## src/rtl/mc_pkg.sv

```systemverilog
// Shared types and constants for the multicycle controller.
package mc_pkg;

    typedef enum logic [2:0] {
        StIdle,
        StFetch,
        StDecode,
        StExec,
        StMem,
        StWb,
        StHalt
    } state_e;

    localparam int unsigned OP_LW   = 10;
    localparam int unsigned OP_SW   = 11;
    localparam int unsigned OP_BEQ  = 12;
    localparam int unsigned OP_ADDI = 13;
    localparam int unsigned OP_ILL  = 14;
    localparam int unsigned OP_HALT = 15;

    localparam int unsigned ALU_ADD = 1;

endpackage

```

## src/rtl/mc_decode.sv

```systemverilog
// Instruction field extraction and immediate sign-extension.
module mc_decode #(
    parameter int unsigned DATA_W = 32,
    parameter int unsigned RA_W   = 2,
    parameter int unsigned OP_W   = 4
) (
    input  logic [DATA_W-1:0] instr_i,
    output logic [OP_W-1:0]   opcode_o,
    output logic [RA_W-1:0]   rd_o,
    output logic [RA_W-1:0]   rs_o,
    output logic [RA_W-1:0]   rt_o,
    output logic [DATA_W-1:0] imm_o
);

    logic unused_bits;

    assign opcode_o = instr_i[DATA_W-1 -: OP_W];
    assign rd_o     = instr_i[DATA_W-OP_W-1 -: RA_W];
    assign rs_o     = instr_i[DATA_W-OP_W-RA_W-1 -: RA_W];
    assign rt_o     = instr_i[DATA_W-OP_W-2*RA_W-1 -: RA_W];
    assign imm_o    = {{(DATA_W-16){instr_i[15]}}, instr_i[15:0]};

    // Gap between the register fields and the immediate carries no meaning.
    assign unused_bits = ^instr_i[DATA_W-OP_W-3*RA_W-1:16];

endmodule

```

## src/rtl/multicycle_ctrl.sv

```systemverilog
// Multicycle processor control: fetch/decode/execute/memory/writeback sequencing
// around an external register file, ALU and memories.
module multicycle_ctrl
    import mc_pkg::*;
#(
    parameter int unsigned DATA_W  = 32,
    parameter int unsigned RA_W    = 2,
    parameter int unsigned OP_W    = 4,
    parameter int unsigned MEM_LAT = 1
) (
    input  logic              clk,
    input  logic              rst_n,
    input  logic              start,
    output logic [DATA_W-1:0] pc_o,
    input  logic [DATA_W-1:0] instr_i,
    output logic [DATA_W-1:0] addr_o,
    output logic [DATA_W-1:0] wdata_o,
    output logic              op2en_o,
    output logic              op2rw_o,
    input  logic [DATA_W-1:0] rdata_i,
    output logic [RA_W-1:0]   src1_o,
    output logic [RA_W-1:0]   src2_o,
    input  logic [DATA_W-1:0] rdata1_i,
    input  logic [DATA_W-1:0] rdata2_i,
    output logic              reg_we_o,
    output logic [RA_W-1:0]   reg_waddr_o,
    output logic [DATA_W-1:0] reg_wdata_o,
    output logic [DATA_W-1:0] alu_a_o,
    output logic [DATA_W-1:0] alu_b_o,
    output logic [OP_W-1:0]   alu_op_o,
    input  logic [DATA_W-1:0] alu_res_i,
    output logic              busy_o,
    output logic              halted_o,
    output logic              err_o,
    output logic [15:0]       retired_o
);

    localparam int unsigned CNT_W = 4;

    state_e             state_q, state_d;
    logic [DATA_W-1:0]  pc_q, pc_d;
    logic [DATA_W-1:0]  ir_q, ir_d;
    logic [DATA_W-1:0]  a_q, a_d;
    logic [DATA_W-1:0]  b_q, b_d;
    logic [DATA_W-1:0]  res_q, res_d;
    logic [CNT_W-1:0]   cnt_q, cnt_d;
    logic [15:0]        retired_q, retired_d;
    logic               err_q, err_d;

    logic [OP_W-1:0]    opcode;
    logic [RA_W-1:0]    rd, rs, rt;
    logic [DATA_W-1:0]  imm;
    logic               last_cnt, is_alu, is_sw;

    mc_decode #(
        .DATA_W(DATA_W),
        .RA_W  (RA_W),
        .OP_W  (OP_W)
    ) u_decode (
        .instr_i (ir_q),
        .opcode_o(opcode),
        .rd_o    (rd),
        .rs_o    (rs),
        .rt_o    (rt),
        .imm_o   (imm)
    );

    assign last_cnt  = (cnt_q == CNT_W'(MEM_LAT - 1));
    assign is_alu    = (opcode < OP_W'(OP_LW));
    assign is_sw     = (opcode == OP_W'(OP_SW));
    assign pc_o      = pc_q;
    assign retired_o = retired_q;
    assign err_o     = err_q;

    always_comb begin
        state_d     = state_q;
        pc_d        = pc_q;
        ir_d        = ir_q;
        a_d         = a_q;
        b_d         = b_q;
        res_d       = res_q;
        cnt_d       = cnt_q;
        retired_d   = retired_q;
        err_d       = err_q;
        addr_o      = '0;
        wdata_o     = '0;
        op2en_o     = 1'b0;
        op2rw_o     = 1'b0;
        src1_o      = '0;
        src2_o      = '0;
        reg_we_o    = 1'b0;
        reg_waddr_o = '0;
        reg_wdata_o = '0;
        alu_a_o     = '0;
        alu_b_o     = '0;
        alu_op_o    = '0;
        busy_o      = (state_q != StIdle) && (state_q != StHalt);
        halted_o    = (state_q == StHalt);

        case (state_q)
            StIdle: begin
                if (start) begin
                    pc_d    = '0;
                    cnt_d   = '0;
                    state_d = StFetch;
                end
            end
            StFetch: begin
                if (last_cnt) begin
                    ir_d    = instr_i;
                    cnt_d   = '0;
                    state_d = StDecode;
                end else begin
                    cnt_d = cnt_q + CNT_W'(1);
                end
            end
            StDecode: begin
                src1_o  = rs;
                src2_o  = rt;
                a_d     = rdata1_i;
                b_d     = rdata2_i;
                state_d = StExec;
            end
            StExec: begin
                if (is_alu) begin
                    alu_a_o  = a_q;
                    alu_b_o  = b_q;
                    alu_op_o = opcode;
                    res_d    = alu_res_i;
                    state_d  = StWb;
                end else if (opcode == OP_W'(OP_ADDI)) begin
                    alu_a_o  = a_q;
                    alu_b_o  = imm;
                    alu_op_o = OP_W'(ALU_ADD);
                    res_d    = alu_res_i;
                    state_d  = StWb;
                end else if (opcode == OP_W'(OP_LW) || is_sw) begin
                    res_d   = a_q + imm;
                    cnt_d   = '0;
                    state_d = StMem;
                end else if (opcode == OP_W'(OP_BEQ)) begin
                    pc_d      = (a_q == b_q) ? pc_q + DATA_W'(1) + imm : pc_q + DATA_W'(1);
                    retired_d = retired_q + 16'd1;
                    cnt_d     = '0;
                    state_d   = StFetch;
                end else if (opcode == OP_W'(OP_HALT)) begin
                    retired_d = retired_q + 16'd1;
                    state_d   = StHalt;
                end else begin
                    // Opcode 0xE and anything undefined stop the machine with an error.
                    err_d   = 1'b1;
                    state_d = StHalt;
                end
            end
            StMem: begin
                op2en_o = 1'b1;
                addr_o  = res_q;
                if (last_cnt) begin
                    cnt_d = '0;
                    if (is_sw) begin
                        op2rw_o   = 1'b1;
                        wdata_o   = b_q;
                        pc_d      = pc_q + DATA_W'(1);
                        retired_d = retired_q + 16'd1;
                        state_d   = StFetch;
                    end else begin
                        res_d   = rdata_i;
                        state_d = StWb;
                    end
                end else begin
                    cnt_d = cnt_q + CNT_W'(1);
                end
            end
            StWb: begin
                reg_we_o    = 1'b1;
                reg_waddr_o = rd;
                reg_wdata_o = res_q;
                pc_d        = pc_q + DATA_W'(1);
                retired_d   = retired_q + 16'd1;
                cnt_d       = '0;
                state_d     = StFetch;
            end
            StHalt: begin
            end
            default: state_d = StIdle;
        endcase

        // Reset is synchronous, so the strobes must be suppressed combinationally
        // to keep an aborted instruction from writing in the reset cycle.
        if (!rst_n) begin
            op2en_o  = 1'b0;
            op2rw_o  = 1'b0;
            reg_we_o = 1'b0;
        end
    end

    always_ff @(posedge clk) begin
        if (!rst_n) begin
            state_q   <= StIdle;
            pc_q      <= '0;
            ir_q      <= '0;
            a_q       <= '0;
            b_q       <= '0;
            res_q     <= '0;
            cnt_q     <= '0;
            retired_q <= '0;
            err_q     <= 1'b0;
        end else begin
            state_q   <= state_d;
            pc_q      <= pc_d;
            ir_q      <= ir_d;
            a_q       <= a_d;
            b_q       <= b_d;
            res_q     <= res_d;
            cnt_q     <= cnt_d;
            retired_q <= retired_d;
            err_q     <= err_d;
        end
    end

endmodule
```

## config.mk

```make
export PLATFORM = asap7
export DESIGN_NAME = multicycle_ctrl
export DESIGN_NICKNAME = d
export VERILOG_FILES = /design/src/rtl/mc_pkg.sv /design/src/rtl/mc_decode.sv /design/src/rtl/multicycle_ctrl.sv
export SDC_FILE = /design/constraint.sdc
export NUM_CORES = 1
export LEC_CHECK = 0
export BUFFER_PORTS_ARGS = -buffer_cell BUFx4_ASAP7_75t_R
export CORE_ASPECT_RATIO = 1.25
export CORE_MARGIN = 1.5
export CORE_UTILIZATION = 25
export CORNER = BC
export DETAILED_ROUTE_END_ITERATION = 10
export PLACE_DENSITY = 0.56
export SYNTH_ARGS = -nofsm -noshare
export SYNTH_HDL_FRONTEND = slang
export SYNTH_SLANG_ARGS = --single-unit
export TNS_END_PERCENT = 5
```

## constraint.sdc

```tcl
# times in ps, capacitances in fF
create_clock -name clk -period 366 [get_ports clk]
set_clock_uncertainty 15 [all_clocks]
set_input_delay 18.3 -clock clk [delete_from_list [all_inputs] [get_ports clk]]
set_output_delay 18.3 -clock clk [all_outputs]
set_load 1 [all_outputs]
```

Word level (Yosys, flattened, before mapping)
Cells that the tools add are included.
- register bits: 184
- output and inout port bits: 224
- add/sub/neg operators: 5
- $lt $le $gt $ge: 1
- equal/unequal tests: 25
- multiplexer cells: 64
- bitwise gates (word level): 6
- reductions and logical operators: 17
- operators with widths (operator ; count):
    32-bit two-way mux ; 24
    32-bit one-hot mux with 4 select lines ; 1
    16-bit two-way mux ; 7
    32-bit adder ; 2
    32-bit one-hot mux with 2 select lines ; 1
    16-bit one-hot mux with 3 select lines ; 1
    32-bit by 1-bit adder with 32-bit output (second input constant) ; 1
    32-bit == test ; 1
    4-bit two-way mux ; 8
    3-bit two-way mux ; 8
    3-bit one-hot mux with 7 select lines ; 1
    4-bit == test (second input constant) ; 5
    2-bit inequality test (second input constant) ; 9
    16-bit by 1-bit adder with 16-bit output (second input constant) ; 1
    4-bit one-hot mux with 4 select lines ; 1
    3-bit == test (second input constant) ; 3
    1-bit two-way mux ; 9
    3-bit inequality test (second input constant) ; 3
    4-bit AND reduction ; 2
    8-bit AND reduction ; 1
    4-bit nonzero test ; 2
    7-bit AND reduction ; 1
    3-bit by 2-bit == test with 1-bit output (second input constant) ; 2
    2-bit two-way mux ; 3
    other kinds (15) ; 21

Logic depth before layout (Yosys ltp)
- depth in word-level cells: 8
- depth in mapped cells: 16
- mapped depth without buffers: 15

Cells and area by module
A second synthesis with hierarchy kept.
- cells, all modules: 2144
- area total of the unflattened synthesis: 250.645 sq um
- by module, submodules not included (module ; instances ; cells each ; area each (sq um) ; sequential area each (sq um)):
    multicycle_ctrl ; 1 ; 2102 ; 247.583 ; 53.654
    mc_decode ; 1 ; 42 ; 3.062 ; 0.000

Worst setup path before layout
OpenSTA, ideal clock, no wires.
- path kind: register -> register
- start: reg pc_q[4], in the netlist pc_o[4]
- end: reg pc_q[27], in the netlist pc_o[27]
- setup time: 15.4 ps
- data arrival time: 363.8 ps
- data required time: 335.6 ps
- path slack: -28.1 ps
- cell stages (with the launch flop): 15
- buffers on the path: 3
- period minus slack after synthesis: 394.1 ps
- cell sequence: DFFHQNx1 -> BUFx6f -> OR5x1 -> BUFx3 -> OR4x1 -> BUFx6f -> OR4x1 -> AND4x1 -> AND3x2 -> OA21x2 -> OR3x1 -> OR5x1 -> OA211x2 -> AOI21x1 -> AND4x2
- cells in the longest elaborated chain, start to end: 8
- elaborated cells between the ends (all ways): 10
- those cells by class: add/sub (2); mux (8)
- ends and longest elaborated chain (element ; RTL line ; source):
    start, declared ; multicycle_ctrl.sv:41 ; logic [DATA_W-1:0] pc_q, pc_d;
    start signal, assigned ; multicycle_ctrl.sv:210 ; pc_q <= pc_d;
    32-bit by 1-bit adder with 32-bit output * ; multicycle_ctrl.sv:142, multicycle_ctrl.sv:163, multicycle_ctrl.sv:178 ;
    32-bit adder ; multicycle_ctrl.sv:142 ; pc_d = (a_q == b_q) ? pc_q + DATA_W'(1) + imm : pc_q + DATA_W'(1);
    32-bit two-way mux ; multicycle_ctrl.sv:142 ;
    32-bit two-way mux ; multicycle_ctrl.sv:141 ; end else if (opcode == OP_W'(OP_BEQ)) begin
    32-bit two-way mux ; multicycle_ctrl.sv:137 ; end else if (opcode == OP_W'(OP_LW) || is_sw) begin
    32-bit two-way mux ; multicycle_ctrl.sv:131 ; end else if (opcode == OP_W'(OP_ADDI)) begin
    32-bit two-way mux ; multicycle_ctrl.sv:125 ; if (is_alu) begin
    32-bit one-hot mux with 4 select lines * ; multicycle_ctrl.sv:100 ; case (state_q)
Mark *: on every way between the ends. The rest lies on a longest branch, timed or not. The select of a mux whose other input is x is not followed.
A chain may end at the register's enable or synchronous reset.

Worst setup path in the final report
- start: reg pc_q[2], in the netlist pc_o[2]
- end: reg pc_q[30], in the netlist pc_o[30]
The elaborated chain is that of the path after synthesis.

==> metrics.yaml <==
syn_area_um2: 243
htreeDepth: 4
track_usage_pct: 9.12
rows: 128
hold_start: "rst_n"
ys_types: 45
status: "complete, but fails checks"
synth_common_cells: "BUFx2, NAND2x1, NOR2x1, DFFHQNx1, OA211x2"
worst_path_max_delay_cell: "OR5x1"
ant_nets: 0
violations: "negative setup slack"
maxSlewHeadroom_pct: 22.6
finalCriticalPeriod_ps: 388
synth-compound-area-share_pct: 28.5
synth-xor-area-share_pct: 10.1
place_ws_ps: -21.1
ys_seq_elements: 178
nNetsFinal: 3124
port_buffers: 380
drive_gt1_share_pct: 59.0
drv_slew: 0
fmax_mhz: 2580
cp-startpoint: "pc_o[2]"
path_buf_inv: 2
dp_hpwl_um: 7090
holdWs_ps: 4.35
detail_route.vias_per_cell: 7.30
dieArea_um2: 1170
area_growth_pct: 41.0
syn_area_per_cell_um2: 0.118
die_w_um: 30.9
synth_top_area_share_pct: 21.4
drcViolationCount: 0
post-synth-top-area-cell: "DFFHQNx1"
p_leak_nw: 248
synthAdderAreaFrac_pct: 0.979
drtPass1Iterations: 4
path_common_cell: "OA21x2"
vdd_drop_max_v: 0.00776
post-route-period-util_pct: 106
clkSinkCount: 178
cts_buffer_depth: 2
pin_count: 387
cp_max_fo: 30
setup_viol: 23
drt_wl_total_um: 9150
clk_pin_slew_ps: 14
yosysWarnings: 1
synth_comb_area_leader: "simple AND/OR/NAND/NOR gates"
cts_buffers: 17
diodes: 0
cp-start-kind: "flop"
worstPathArrival_ps: 429
gp_congestion: 0.595
grt_pass1_wl_um: 13200
synth-main-ff-cell: "DFFHQNx1"
grt_max_degree: 77
cts_tree: "built"
setup_ws_ps: -22.1
critPathCaptureType: "flop"
reg2reg_from: "pc_o[2]"
synth_area_leaders: "DFFHQNx1, OA211x2, XNOR2x2"
cpPeakStageDelay_ps: 42
fin_util_pct: 35.6
worstMarginPinSlew_ps: 248
syn_inst: 2058
ys_seq_area_share_pct: 21.4
maxCapViolations: 0
synthMostInstantiatedCell: "BUFx2"
grt_pass1_vias: 21939
worstPathCellList: "OR5x1 -> OR4x1 -> BUFx10 -> BUFx12f -> NOR3x2 -> XNOR2x2 -> NAND3x1 -> AOI211x1 -> OA211x2 -> OA21x2 -> OR3x1 -> AO32x1 -> OA21x2"
power_density_nw_per_um2: 20400
vias: 24046
hold_class: "input pin to flop"
start_util_pct: 25.3
core_area_um2: 961
drt-initial-drc-count: 362
cp.required_ps: 407
async_flop_share_pct: 0
fillCellCount: 4499
clk_latency_ps: 67
setup_tns_ps: -301
hold_viol_final: 0
cts_root_buf: "BUFx8"
worstSetupPathType: "flop to flop"
grt_setup_unrepaired: "yes"
reg2reg_slack_ps: -22
fp.dieH_um: 37.8
power_mw: 6.98
syn_nets: 2223
synth-simple-area-share_pct: 30.6
crit_family: "simple AND/OR/NAND/NOR gates"
grt_overflow: 0
wl_per_cell_um: 2.78
layout by cell type (no fill, tap or decap), drive strengths merged, types with 56 or more instances in the layout:
cell,Yosys,final
AND2,61,61
AND3,80,80
AO21,119,119
BUF,210,1112
DFFHQN,178,178
INV,108,114
NAND2,187,187
NOR2,184,184
OA21,99,99
OA211,176,176
OR2,62,62
OR3,79,79
OR4,56,56
XNOR2,125,125
sequential cells by signal (all words and copies together), names as in the netlist:
signal,count
ir_q,26
retired_o,16
b_q,32
err_o,1
res_q,32
cnt_q,4
a_q,32
state_q,3
pc_o,32
metal layers:
layer,wire length (µm),GRT usage (%),vias up
M2,3530,20.0,13301
M4,745,2.50,246
M1,-,-,9055
M6,0,0,0
M7,0,0,-
M3,4500,19.0,1444
M5,372,2.69,0
worst paths after layout:
path              cells after the start  endpoint
setup reg to reg                     13  pc_o[30]
setup / recovery                     13  pc_o[30]
hold / removal                        3  pc_o[14]
hold reg to reg                       2     err_o
worst reg2reg max path, stage by stage (launching register included):
cell,delay (ps)
DFFHQNx1,39
OR5x1,43
OR4x1,35
BUFx10,24
BUFx12f,41
NOR3x2,14
XNOR2x2,33
NAND3x1,16
AOI211x1,17
OA211x2,25
OA21x2,15
OR3x1,25
AO32x1,22
OA21x2,17
per-stage QoR:
step	std cells	area, µm²
after floorplan	2058	243
after detailed placement	2798	299
after CTS	3289	342
after global placement	2798	299
after global routing	3293	342
final	3293	342
final cells by class:
class | instances | area [µm²] | share of cell area (%)
inverter | 108 | 4.75 | 1.39
sequential | 178 | 51.9 | 15.2
clock buffer | 20 | 5.98 | 1.75
timing repair buffer | 1092 | 96.2 | 28.1
tap | 321 | 9.36 | 2.73
multi-input combinational | 1562 | 171 | 50.1
clock inverter | 12 | 2.70 | 0.788
cells by family (layout without fill, tap and decap cells):
kind of cell / after synthesis / count (layout)
XOR/XNOR: 153 / 153
adder cells (fa/ha/maj): 17 / 17
AO/OA/AOI/OAI: 588 / 588
AND/OR/NAND/NOR: 804 / 804
flip-flops: 178 / 178
buffers and inverters: 318 / 1232
where the power goes:
part | internal (mW) | switching (mW)
sequential | 1.21 | 0.378
clock | 0.503 | 0.399
combinational | 2.41 | 2.09
repair_timing:
item / in CTS / in global routing
endpoints found under the setup margin: 68 / 48
setup buffers: 5 / 2
hold endpoints to repair: 124 / 8
gates resized for setup: 16 / 15
pin swaps: 19 / 12
hold buffers: 454 / 2
No activity file was read; power rests on OpenSTA's default activity.
